File: src/rtl/z80_io_write_qualifier.sv
// z80_io_write_qualifier: synchronises the Z80 I/O strobes and turns each complete OUT to port 7xh into one bank write pulse
module z80_io_write_qualifier #(
  parameter int          SYNC_STAGES    = 2,
  parameter logic [3:0]  PORT_ADDR      = 4'b0111,
  parameter int          MIN_LOW_CYCLES = 2,
  parameter int          TIMEOUT        = 255
) (
  input  logic       clk,
  input  logic       RESET_N,
  input  logic [3:0] AddrIO,
  input  logic       IORQ_N,
  input  logic       WR_N,
  input  logic       RD_N,
  input  logic       M1_N,
  input  logic [1:0] D1D0,
  output logic       bank_wr_stb,
  output logic [1:0] bank_data,
  output logic       busy,
  output logic       timeout_err,
  output logic [7:0] wr_count
);
  localparam int             CW       = $clog2(TIMEOUT + 1);
  localparam logic [CW-1:0]  MIN_C    = CW'(MIN_LOW_CYCLES);
  localparam logic [CW-1:0]  TO_C     = CW'(TIMEOUT);
  localparam logic [9:0]     BUS_IDLE = 10'b1111_0000_00;
  typedef enum logic [2:0] {S_IDLE, S_FILTER, S_ACTIVE, S_DONE, S_ABORT} state_t;
  logic [SYNC_STAGES-1:0][9:0] r_sync;
  logic [9:0]    w_bus;
  logic          w_q;
  state_t        r_state, w_next;
  logic [CW-1:0] r_cnt, w_cnt_next;
  logic [1:0]    r_cap, w_cap_next;
  logic          w_set_err;
  logic          r_stb, r_busy, r_err;
  logic [1:0]    r_data;
  logic [7:0]    r_count;
  assign w_bus = r_sync[SYNC_STAGES-1];
  assign w_q   = ~w_bus[9] & ~w_bus[8] & w_bus[7] & w_bus[6] & (w_bus[5:2] == PORT_ADDR);
  // Bus synchroniser: every input shifts through SYNC_STAGES flops, reset to an idle bus
  always_ff @(posedge clk or negedge RESET_N)
    if (!RESET_N) r_sync <= {SYNC_STAGES{BUS_IDLE}};
    else          r_sync <= {r_sync[SYNC_STAGES-2:0], {IORQ_N, WR_N, RD_N, M1_N, AddrIO, D1D0}};
  // Next-state logic: glitch filter, data capture while the write is held, abort on a stuck strobe
  always_comb begin
    w_next     = r_state;
    w_cnt_next = r_cnt;
    w_cap_next = r_cap;
    w_set_err  = 1'b0;
    case (r_state)
      S_IDLE:   if (w_q) begin w_next = S_FILTER; w_cnt_next = CW'(1); end
      S_FILTER: if (!w_q) w_next = S_IDLE;
                else if (r_cnt == MIN_C) begin w_next = S_ACTIVE; w_cnt_next = '0; end
                else w_cnt_next = r_cnt + 1'b1;
      S_ACTIVE: if (!w_q) w_next = S_DONE;
                else if (r_cnt == TO_C) begin w_next = S_ABORT; w_set_err = 1'b1; end
                else begin w_cap_next = w_bus[1:0]; w_cnt_next = r_cnt + 1'b1; end
      S_DONE:   w_next = S_IDLE;
      S_ABORT:  w_next = w_q ? S_ABORT : S_IDLE;
      default:  w_next = S_IDLE;
    endcase
  end
  // State register plus registered outputs decoded from the current state
  always_ff @(posedge clk or negedge RESET_N)
    if (!RESET_N) begin
      r_state <= S_IDLE;
      r_cnt   <= '0;
      r_cap   <= 2'b01;
      r_stb   <= 1'b0;
      r_data  <= 2'b01;
      r_busy  <= 1'b0;
      r_err   <= 1'b0;
      r_count <= '0;
    end else begin
      r_state <= w_next;
      r_cnt   <= w_cnt_next;
      r_cap   <= w_cap_next;
      r_stb   <= r_state == S_DONE;
      r_busy  <= (r_state == S_FILTER) || (r_state == S_ACTIVE) || (r_state == S_ABORT);
      if (w_set_err) r_err <= 1'b1;
      if (r_state == S_DONE) begin
        r_data  <= r_cap;
        r_count <= r_count + 8'd1;
      end
    end
  assign bank_wr_stb = r_stb;
  assign bank_data   = r_data;
  assign busy        = r_busy;
  assign timeout_err = r_err;
  assign wr_count    = r_count;
endmodule

File: config.mk
export PLATFORM = ihp-sg13g2
export DESIGN_NAME = z80_io_write_qualifier
export DESIGN_NICKNAME = d
export VERILOG_FILES = /design/src/rtl/z80_io_write_qualifier.sv
export SDC_FILE = /design/constraint.sdc
export NUM_CORES = 1
export LEC_CHECK = 0
export ABC_AREA = 0
export CAP_MARGIN = 20
export CORE_AREA = 25 25 125 128
export CTS_CLUSTER_SIZE = 8
export DETAILED_ROUTE_END_ITERATION = 6
export DIE_AREA = 0 0 150 153
export DONT_BUFFER_PORTS = 1
export PLACE_DENSITY = 0.58
export REMOVE_ABC_BUFFERS = 1
export SLEW_MARGIN = 20
export SYNTH_ARGS = -nofsm -noshare
export SYNTH_HDL_FRONTEND = slang
export SYNTH_SLANG_ARGS = --single-unit
File: constraint.sdc
create_clock -name clk -period 1.6 [get_ports clk]
set_input_delay 0.08 -clock clk [delete_from_list [all_inputs] [get_ports clk]]
set_output_delay 0.08 -clock clk [all_outputs]
set_load 0.1 [all_outputs]
## Word level (Yosys, flattened, before mapping)

Index checks and enable logic that the tools add are counted.

| storage, ports and cells | value |
|---|---|
| register bits after elaboration | 46 |
| input port bits | 12 |
| output and inout bits | 13 |
| word-level logic and storage cells | 55 |

| operators by class | value |
|---|---|
| $add $sub $neg | 2 |
| equal/unequal tests | 13 |
| muxes and demuxes | 16 |
| bitwise operators | 7 |
| reduce and logical (&&, ||, !) cells | 7 |

Operator list:

| kind | number |
|---|---|
| two-way mux 8 bit | 5 |
| case mux 8 bit (3 select lines) | 1 |
| two-way mux 3 bit | 6 |
| adder 8 x 1 -> 8 bit, second input constant | 2 |
| case mux 3 bit (4 select lines) | 1 |
| equality test 8 x 2 -> 1 bit, second input constant | 1 |
| equality test 8 bit, second input constant | 1 |
| != test 2 bit, second input constant | 4 |
| equality test 3 x 2 -> 1 bit, second input constant | 2 |
| != test 3 bit, second input constant | 2 |
| AND reduction 3 bit | 2 |
| AND reduction 5 bit | 1 |
| AND 1 bit | 4 |
| equality test 4 x 3 -> 1 bit, second input constant | 1 |
| equality test 3 x 1 -> 1 bit, second input constant | 1 |
| equality test 3 bit, second input constant | 1 |
| logical NOT 3 bit | 1 |
| two-way mux 1 bit | 3 |
| inverter 1 bit | 3 |
| nonzero test 3 bit | 1 |
| logical OR 1 bit | 2 |

## Longest topological paths before layout

Gate-level depths: netlist of the first run.

| logic depth | value |
|---|---|
| depth in word-level cells | 7 |
| mapped depth | 8 |
| depth with buffers taken out | 5 |

## Worst setup path before layout of the first run

No wires, ideal clock.

| timing | value |
|---|---|
| path kind | register to register |
| start | reg r_count[0] (netlist: wr_count[0]) |
| end | reg r_count[7] (netlist: wr_count[7]) |
| setup time | 0.137 ns |
| arrival time | 1.108 ns |
| required time | 1.463 ns |
| path slack | 0.355 ns |
| cell stages (with the launch flop) | 6 |
| buffers on the path | 0 |
| period minus slack after synthesis | 1.245 ns |
| cells stage by stage | dfrbpq_1 > nand3_1 > nor2_2 > and3_1 > nand3_1 > xnor2_1 |

| between the ends | value |
|---|---|
| longest elaborated chain between the ends | 1 |

Ends and longest elaborated chain:

| what | RTL line | text |
|---|---|---|
| from (decl) | 36 | `logic [7:0] r_count;` |
| from (signal assigned) | 82 | `r_count <= r_count + 8'd1;` |
| adder 8 x 1 -> 8 bit | 82 |  |

No other way between the ends.
A chain may end at the register's enable or synchronous reset.

## Worst setup path after layout of the first run

| timing | value |
|---|---|
| start | reg r_state[0] |
| end | reg r_cnt[6] |

| between the ends | value |
|---|---|
| longest elaborated chain between the ends | 3 |
| elaborated cells between the ends (all ways) | 10 |
| those cells by class | eq/ne: 6; mux: 1; reduce/logical: 3 |

Ends and longest elaborated chain:

| what | RTL line | text |
|---|---|---|
| from (decl) | 30 | `state_t r_state, w_next;` |
| from (signal assigned) | 74 | `r_state <= w_next;` |
| equality test 3 x 2 -> 1 bit (tied with other cells) | 49 | `case (r_state)` |
| != test 2 bit (no source line) or nonzero test 3 bit (tied branches) | - |  |
| AND reduction 5 bit (no source line) | - |  |
| to (signal assigned) | 75 | `r_cnt <= w_cnt_next;` |
| to (decl) | 31 | `logic [CW-1:0] r_cnt, w_cnt_next;` |

Parallel ways exist; a longest one is shown, timed or not.

==> flow_metrics.tcl, run 1 <==
set metrics [dict create \
    cts_buffers 9 \
    grt.total_usage_pct 3.21 \
    crit_type "reg2reg" \
    maxSlewViolCount 0 \
    final_area_um2 3840 \
    synth_cell_types 28 \
    slew_headroom_pct 80.8 \
    gp_congestion 0.493 \
    dr.pass1.iters 4 \
    post-route-drc-count 0 \
    hold_depth 0 \
    ant_nets 0 \
    hold_path_end "w_bus[9]$_DFF_PN1_" \
    grt_pass1_vias 1268 \
    antenna_found_initial 0 \
    n_tap_cell 0 \
    synth_xor_area_share_pct 3.81 \
    reg2reg_from "r_state[0]$_DFFE_PN0P_" \
    drv_fanout 0 \
    use_metal4_pct 0 \
    start_util_pct 35.1 \
    cts_sinks 46 \
    grt_setup_unrepaired "false" \
    cts_tree "done" \
    ir_worst_vdd_uv 2990 \
    end_kind "flop" \
    htree_levels 3 \
    max-cap-violations 0 \
    vias 1208 \
    reg2reg_to "r_cnt[6]$_DFFE_PN0P_" \
    die_area_um2 23000 \
    cp_max_fo 7 \
    grt-busiest-layer "Metal2" \
    reg2reg_depth 6 \
    finalCritPeriodShare_pct 81.4 \
    worstPathRequired_ns 1.69 \
    min_period_ns 1.30 \
    cts_root_buf "buf_4" \
    powerDensity_nw_per_um2 534 \
    rows 26 \
    tns_ns 0 \
    gr-total-overflow 0 \
    wire_per_inst_um 24.8 \
    yosysSeqAreaShare_pct 65.7 \
    layout.cells.most_common "dfrbpq_1" \
    synth.ff_latch_count 46 \
    clock.fmax_ghz 0.768 \
    rrSetupSlack_ns 0.30 \
    die_y_um 153 \
    cts_resized 0 \
    io_pins 25 \
    metal3_usage_pct 4.53 \
    grt_max_degree 27 \
    leakage_nw 391 \
    core_area_um2 9770 \
    port_buffers 0 \
    grt_pass1_wl_mm 7.98 \
    path_clk_slew_ns 0.05 \
    dieWidth_um 150 \
    hp-start "r_sync[9]$_DFF_PN1_" \
    startpoint_type "flop" \
    syn_to_final_growth_pct 12.1 \
    synth_compound_area_share_pct 7.51 \
    finalPower_mw 2.05 \
    hpwl_mm 3.46 \
    diodes 0 \
    finalSetupViolCount 0 \
    drt_iter0_markers 49 \
    layout.nets 213 \
    drive_above_1_share_pct 7.46 \
    syn_inst 163 \
    synth_simple_gate_area_share_pct 17.1 \
    clockBufferDepth 2 \
    syn_area_um2 3430 \
    dpl_cell_area_um2 3450 \
    wl_mm 4.98 \
    use_metal2_pct 8.75 \
    skew_ns 0.00681 \
    cts_setup_buffers 0 \
    syn_avg_cell_area_um2 21.0 \
    clk_latency_ns 0.22 \
    final_cell_mix "dfrbpq_1 (46), buf_1 (20), inv_1 (13), nor2_1 (13), dlygate4sd3_1 (12)" \
    finalHoldViolCount 0 \
    hold_path.class "reg2reg" \
    viasPerCell 6.01 \
    worst_pin_slew_ns 0.481 \
    synth_comb_area_leader "simple AND/OR/NAND/NOR gates" \
    yosysWarnings 1 \
    synth.mux.area_fraction_pct 2.12 \
    arrival_ns 1.39 \
    status "finished, final reports clean" \
]
## worst max-delay path by stage
stage	startpoint	slack [ns]	endpoint	depth (start not counted)
after floorplan	wr_count[0]$_DFFE_PN0P_	0.35	wr_count[7]$_DFFE_PN0P_	5
after global placement	r_state[0]$_DFFE_PN0P_	0.40	r_cnt[3]$_DFFE_PN0P_	5
after detailed placement	r_state[0]$_DFFE_PN0P_	0.33	r_cnt[3]$_DFFE_PN0P_	5
after CTS	r_state[0]$_DFFE_PN0P_	0.32	r_cnt[3]$_DFFE_PN0P_	5
after global routing	r_state[0]$_DFFE_PN0P_	0.20	r_cnt[3]$_DFFE_PN0P_	5
final	r_state[0]$_DFFE_PN0P_	0.30	r_cnt[6]$_DFFE_PN0P_	6
## Yosys cell counts
library cell  count  area share, %
nor3_1            1           0.26
buf_4             4            1.7
nand3b_1          2           0.74
a22oi_1           2           0.63
and3_1            3            1.1
and4_1            1           0.42
a21oi_1           9            2.4
nor4_1            1           0.32
or4_1             1           0.42
buf_2             1           0.26
and2_1            3           0.79
dfrbpq_1         46             66
nand2_1           9            1.9
nor2b_2           3            1.1
mux2_1            4            2.1
or3_1             1           0.37
nor2_1           13            2.8
nand2b_1          6            1.6
nor2b_1           3           0.79
a21o_1            5            1.9
o21ai_1          10            2.6
nor3_2            1           0.48
nor2_2            2           0.63
xor2_1            2           0.85
inv_1            11            1.7
nand4_1           5            1.6
nand3_1           7            1.9
xnor2_1           7            3.0
## final cells by class
cell class	instances	area, um^2
Fill cell	588	5920
Clock inverter	2	10.9
Timing Repair Buffer	32	341
Multi-Input combinational cell	101	1050
Sequential cell	46	2250
Inverter	11	59.9
Clock buffer	9	131
## per-layer routing
layer,routed length [um],vias up
Metal5,0,-
Metal4,194,0
Metal3,2010,27
Metal2,2780,510
Metal1,-,671
## power breakdown
group,internal (mW),total [mW],switching (mW)
clock network,0.210,0.439,0.228
logic,0.0242,0.0454,0.0211
registers,1.56,1.57,0.00682
total,1.80,2.05,0.256
## critical path, cell delays in order (launching register included)
cell and delay [ns]:
dfrbpq_1 0.22, buf_1 0.15, nand2b_1 0.16, a21o_1 0.20, nor2_2 0.16, nand4_1 0.16, o21ai_1 0.11
## through the flow
step / util (%) / setup slack (ns) / cells / hold WS (ns)
global placement: 35.3 / 0.398 / 170 / 0.113
detailed placement: 35.3 / 0.333 / 170 / 0.113
finish: 39.4 / 0.298 / 201 / 0.192
CTS: 38.8 / 0.317 / 193 / 0.194
floorplan: - / 0.353 / 158 / 0.112
global route: 39.4 / 0.201 / 201 / 0.198
## flip-flops by register name, indices dropped and copies added (netlist names)
register and count:
r_sync 10, w_bus 10, r_cnt 8, wr_count 8, r_state 3, bank_data 2
r_cap 2, bank_wr_stb 1, busy 1, timeout_err 1
## timing repair
item	CTS	global route
endpoints found under the setup margin	0	0
hold buffers	12	0
endpoints found under the hold margin	30	0
## logic make-up (layout without fill, tap and decap cells)
| logic type | after synthesis | count (layout) |
|---|---|---|
| and+or+nand+nor | 62 | 62 |
| DFF | 46 | 46 |
| AOI/OAI and AO/OA | 26 | 26 |
| buffers and inverters | 16 | 54 |
| xor gates and xnor gates | 9 | 9 |
| muxes | 4 | 4 |
No activity file was read; power rests on OpenSTA's default activity.
==> inputs of run 2 (changes only) <==
clock period = 1.34 ns   (was 1.6 ns; I/O delays follow)
==> run 2 against run 1 <==
  * Largest power group unchanged
  * The flow now finishes with violations (fanout limit)
  * Worst hold slack better by 0.0031 ns
  * Worst setup slack got worse by 0.19 ns
  * Sequential power increased by 19%
  * Non-clock buffer count decreased by 3
==> flow_metrics.tcl, run 2 (synthesis results as in run 1) <==
set metrics [dict create \
    status "finished with violations" \
    failed_checks "fanout limit" \
    layout.cells.most_common "dfrbpq_1" \
    rrSetupSlack_ns 0.11 \
    port_buffers 0 \
    vias 1204 \
    grt_max_degree 47 \
    powerDensity_nw_per_um2 640 \
    dr.pass1.iters 4 \
    skew_ns 0.00738 \
    drv_fanout 2 \
    hold_path_end "w_bus[5]$_DFF_PN0_" \
    final-seq-area_um2 2250 \
    fillers 582 \
    max-cap-violations 0 \
    dieWidth_um 150 \
    grt_pass1_wl_mm 8.14 \
    drt_iter0_markers 34 \
    crit_type "reg2reg" \
    ant_nets 0 \
    start_util_pct 35.1 \
    rows 26 \
    maxSlewViolCount 0 \
    worst_pin_slew_ns 0.794 \
    clockBufferDepth 2 \
    path_clk_slew_ns 0.05 \
    arrival_ns 1.35 \
    viasPerCell 6.08 \
    final_cell_mix "dfrbpq_1 (46), buf_1 (17), inv_1 (13), nor2_1 (13), dlygate4sd3_1 (12)" \
    cts_tree "done" \
    metal3_wirelength_mm 2.01 \
    worstPathRequired_ns 1.46 \
    gp_congestion 0.494 \
    leakage_nw 393 \
    diodes 0 \
    hold_path.class "reg2reg" \
    syn_to_final_growth_pct 11.5 \
    cp_max_fo 8 \
    min_period_ns 1.23 \
    post-route-drc-count 0 \
    core_area_um2 9770 \
    layout.nets 210 \
    ir_worst_vdd_uv 2650 \
    switching_share_pct 12.5 \
    clock.fmax_ghz 0.812 \
    gr-total-overflow 0 \
    reg2reg_to "r_cnt[3]$_DFFE_PN0P_" \
    hold_depth 0 \
    reg2reg_from "r_cnt[5]$_DFFE_PN0P_" \
    n_tap_cell 0 \
    io_pins 25 \
    clk_latency_ns 0.23 \
    htree_levels 3 \
    drive_above_1_share_pct 8.08 \
    finalSetupViolCount 0 \
    worst_hold_slack_ns 0.195 \
    final_util_pct 39.2 \
    cts_buffers 9 \
    end_kind "flop" \
    antenna_found_initial 0 \
    p_clk_share_pct 21.5 \
    dr_wl_metal4_um 126 \
    hp-start "r_sync[5]$_DFF_PN0_" \
    cts_root_buf "buf_4" \
    wl_mm 5.02 \
    switchingPower_mw 0.307 \
    startpoint_type "flop" \
    hpwl_mm 3.48 \
    finalCritPeriodShare_pct 91.9 \
    multi_input_comb_area_um2 1050 \
    grt_pass1_vias 1268 \
    finalHoldViolCount 0 \
    pwr-share-seq_pct 76.5 \
    cts_sinks 46 \
    wire_per_inst_um 25.4 \
    reg2reg_depth 5 \
    die_area_um2 23000 \
    die_y_um 153 \
    combPwrFrac_pct 2.0 \
    metal2_length_mm 2.89 \
    grt.total_usage_pct 3.25 \
    internal_power_mw 2.14 \
    slew_headroom_pct 68.3 \
]
==> run 2: cell count changes in the layout (fill, tap and decap cells not counted), sizes merged <==
cell  before  now
buf       29   26
==> run 2: repair_timing <==
action,in CTS,in global routing
hold buffers,10,2
setup buffers,0,4
gates resized for setup,0,1
endpoints found under the setup margin,0,2
endpoints found under the hold margin,56,31
==> run 2: per-stage QoR <==
| stage | instance area, um^2 | worst slack [ns] | TNS [ns] | total power [mW] | instances |
|---|---|---|---|---|---|
| 5_1_grt | 3820 | -0.0255 | -0.0429 | 2.53 | 198 |
| 3_5_place_dp | 3460 | 0.130 | 0 | 1.91 | 171 |
| 3_3_place_gp | 3460 | 0.175 | 0 | 1.91 | 171 |
| 6_report | 3820 | 0.108 | 0 | 2.45 | 198 |
| 2_1_floorplan | 3360 | 0.0934 | 0 | 1.90 | 158 |
| 4_1_cts | 3760 | 0.101 | 0 | 2.45 | 192 |
==> run 2: critical path, stage by stage, from the launching register on <==
cell,delay [ns]
dfrbpq_1,0.26
nand4_1,0.18
or4_1,0.29
nand3_1,0.18
a21o_1,0.12
a21o_1,0.10
==> run 2: final cells by class <==
| type | instances | area share [%] |
|---|---|---|
| clock inverters | 2 | 0.285 |
| inverters | 11 | 1.57 |
| multi-input cells | 101 | 27.5 |
| flip-flops and latches | 46 | 58.9 |
| repair buffers | 29 | 8.35 |
| clock buffers | 9 | 3.42 |
==> run 2: how the worst max path moves through the flow <==
stage	startpoint	to	slack, ns	depth (start not counted)
after global routing	r_cnt[5]$_DFFE_PN0P_	r_cnt[3]$_DFFE_PN0P_	-0.03	5
after CTS	r_state[0]$_DFFE_PN0P_	r_cnt[6]$_DFFE_PN0P_	0.10	6
after detailed placement	r_state[0]$_DFFE_PN0P_	r_cnt[6]$_DFFE_PN0P_	0.13	6
after floorplan	wr_count[0]$_DFFE_PN0P_	wr_count[7]$_DFFE_PN0P_	0.09	5
after global placement	r_state[0]$_DFFE_PN0P_	r_cnt[6]$_DFFE_PN0P_	0.17	6
final	r_cnt[5]$_DFFE_PN0P_	r_cnt[3]$_DFFE_PN0P_	0.11	5
==> run 2: layer usage <==
| metal | track usage [%] | vias up | part of all wire, % |
|---|---|---|---|
| Metal1 | - | 658 | - |
| Metal2 | 8.65 | 527 | 58 |
| Metal3 | 4.75 | 19 | 40 |
| Metal4 | 0 | 0 | 2.5 |
| Metal5 | 0 | - | 0 |
==> run 2: power by group through the flow <==
| stage | Clock (mW) | Combinational (mW) | Sequential, mW |
|---|---|---|---|
| after floorplan | 0 | 0.00990 | 1.89 |
| after global placement | 0 | 0.0115 | 1.90 |
| after detailed placement | 0 | 0.0120 | 1.90 |
| after CTS | 0.548 | 0.0290 | 1.87 |
| after global routing | 0.604 | 0.0547 | 1.87 |
| final | 0.526 | 0.0490 | 1.87 |
==> inputs of run 3 (changes only) <==
GPL_TIMING_DRIVEN = 0   (was default)
==> run 3 against run 2 <==
  * The flow still finishes with violations (fanout limit)
  * Final cell count decreased by 6.6%
  * Die area unchanged
  * Non-clock buffer count decreased by 13
  * First-iteration DRC count increased by 91%
  * Count of clock-buffer cells in the layout unchanged
  * Final area decreased by 1.7%
  * Sequential power about the same
  * Sequential share of layout area increased by 1.1 points
  * Global-route usage decreased by 0.11 points
==> flow_metrics.tcl, run 3 (synthesis results as in run 1) <==
set metrics [dict create \
    failed_checks "fanout limit" \
    reg2reg_from "r_state[0]$_DFFE_PN0P_" \
    combPwrFrac_pct 2.1 \
    drt_iter0_markers 65 \
    startpoint_type "flop" \
    path_clk_slew_ns 0.05 \
    switching_share_pct 12.7 \
    start_util_pct 35.1 \
    max-cap-violations 0 \
    path_cells "buf_1 -> nand2b_1 -> a21o_1 -> nor2_2 -> nand4_1 -> o21ai_1" \
    htree_levels 3 \
    clk_latency_ns 0.23 \
    viasPerCell 6.37 \
    p_clk_share_pct 21.6 \
    cp_max_fo 8 \
    skew_ns 0.00739 \
    n_tap_cell 0 \
    dieWidth_um 150 \
    max_stage_delay_ns 0.20 \
    finalCritPeriodShare_pct 93.5 \
    pwr-share-seq_pct 76.3 \
    finalPower_mw 2.46 \
    fillers 606 \
    grt_pass1_vias 1225 \
    drv_fanout 1 \
    hpwl_mm 3.34 \
    diodes 0 \
    leakage_nw 393 \
    ir_worst_vdd_uv 3280 \
    grt_max_degree 47 \
    layout.cells.most_common "dfrbpq_1" \
    gr-total-overflow 0 \
    drive_above_1_share_pct 10.8 \
    port_buffers 0 \
    final_area_um2 3760 \
    post-route-drc-count 0 \
    hold_path.class "in2async" \
    core_area_um2 9770 \
    worst-path-buf-inv 1 \
    vias 1178 \
    min_period_ns 1.25 \
    die_area_um2 23000 \
    final_cell_mix "dfrbpq_1 (43), inv_1 (13), nor2_1 (13)" \
    cts_tree "done" \
    layout.nets 197 \
    die_y_um 153 \
    powerDensity_nw_per_um2 653 \
    dpl_cell_area_um2 3380 \
    antenna_found_initial 0 \
    critPathTopFamily "simple AND/OR/NAND/NOR gates" \
    internal_power_mw 2.15 \
    arrival_ns 1.35 \
    wire_per_inst_um 26.0 \
    clock.fmax_ghz 0.798 \
    cts_root_buf "buf_4" \
    grt_pass1_wl_mm 7.64 \
    crit_type "reg2reg" \
    rows 26 \
    syn_to_final_growth_pct 9.68 \
    cp-startpoint "r_state[0]$_DFFE_PN0P_" \
    finalHoldViolCount 0 \
    status "finished with violations" \
    io_pins 25 \
    grt_setup_unrepaired "false" \
    slew_headroom_pct 80.9 \
    worst_pin_slew_ns 0.480 \
    switchingPower_mw 0.311 \
    clockBufferDepth 2 \
    grt.total_usage_pct 3.14 \
    cts_buffers 9 \
    dr.pass1.iters 4 \
    finalSetupViolCount 0 \
    end_kind "flop" \
    wl_mm 4.81 \
    cpMaxStageDelayCell "dfrbpq_1" \
    maxSlewViolCount 0 \
    gp_congestion 0.495 \
    ant_nets 0 \
    cts_sinks 46 \
    worstPathRequired_ns 1.43 \
]
-- run 3: cell types whose count changed in the layout (fill, tap and decap cells not counted), sizes merged --
cell,before,now
dlygate4sd3,12,10
buf,26,15
-- run 3: cell type report --
type	count	area [um^2]	share of cell area, %
Multi-Input combinational cell	101	1050	27.9
Clock buffer	9	131	3.47
Timing Repair Buffer	16	252	6.71
Inverter	11	59.9	1.59
Clock inverter	2	10.9	0.289
Sequential cell	46	2260	60.1
-- run 3: worst reg2reg max path, stage by stage, from the launching register on --
cell,delay [ns]
dfrbpq_1,0.20
buf_1,0.15
nand2b_1,0.15
a21o_1,0.20
nor2_2,0.16
nand4_1,0.16
o21ai_1,0.10
-- run 3: stage by stage --
step	worst slack (ns)	instances	TNS, ns	utilization, %	hold slack (ns)
6_report	0.0866	185	0	38.5	0.0663
5_1_grt	0.0128	185	0	38.5	0.0245
4_1_cts	0.00207	184	0	38.0	-0.0445
3_5_place_dp	-0.0266	160	-0.0325	34.6	0.0995
3_3_place_gp	0.0106	158	0	34.4	0.0995
2_1_floorplan	0.0934	158	0	-	0.0992
-- run 3: power groups by stage --
stage | clock (mW) | combinational [mW] | sequential, mW
after global placement | 0 | 0.0110 | 1.89
after global routing | 0.609 | 0.0564 | 1.87
after floorplan | 0 | 0.00990 | 1.89
final | 0.532 | 0.0513 | 1.87
after detailed placement | 0 | 0.0117 | 1.90
after CTS | 0.558 | 0.0289 | 1.87
-- run 3: layer usage --
metal   wire [um]  vias up  part of all wire [%]  GRT usage (%)
Metal1          -      632                     -              -
Metal2       2720      518                    56           8.04
Metal3       1900       26                    40           4.83
Metal4        161        2                   3.3              0
Metal5         28        -                  0.58              0
-- run 3: final timing paths --
path                                        end  slack, ns  depth (start not counted)
max in group asynchronous    w_bus[1]$_DFF_PN0_       1.24                          1
hold / removal              r_sync[4]$_DFF_PN0_       0.07                          1
hold reg to reg              w_bus[5]$_DFF_PN0_       0.19                          0
setup / recovery           r_cnt[6]$_DFFE_PN0P_       0.09                          6
min in group clk             w_bus[5]$_DFF_PN0_       0.19                          0
setup reg to reg           r_cnt[6]$_DFFE_PN0P_       0.09                          6
-- run 3: repair_timing --
item | in CTS | in global routing
hold endpoints to repair | 56 | 46
hold buffers | 10 | 1
setup buffers | 3 | 0
pin swaps | 1 | 0
gates resized for setup | 2 | 1
endpoints found under the setup margin | 2 | 2
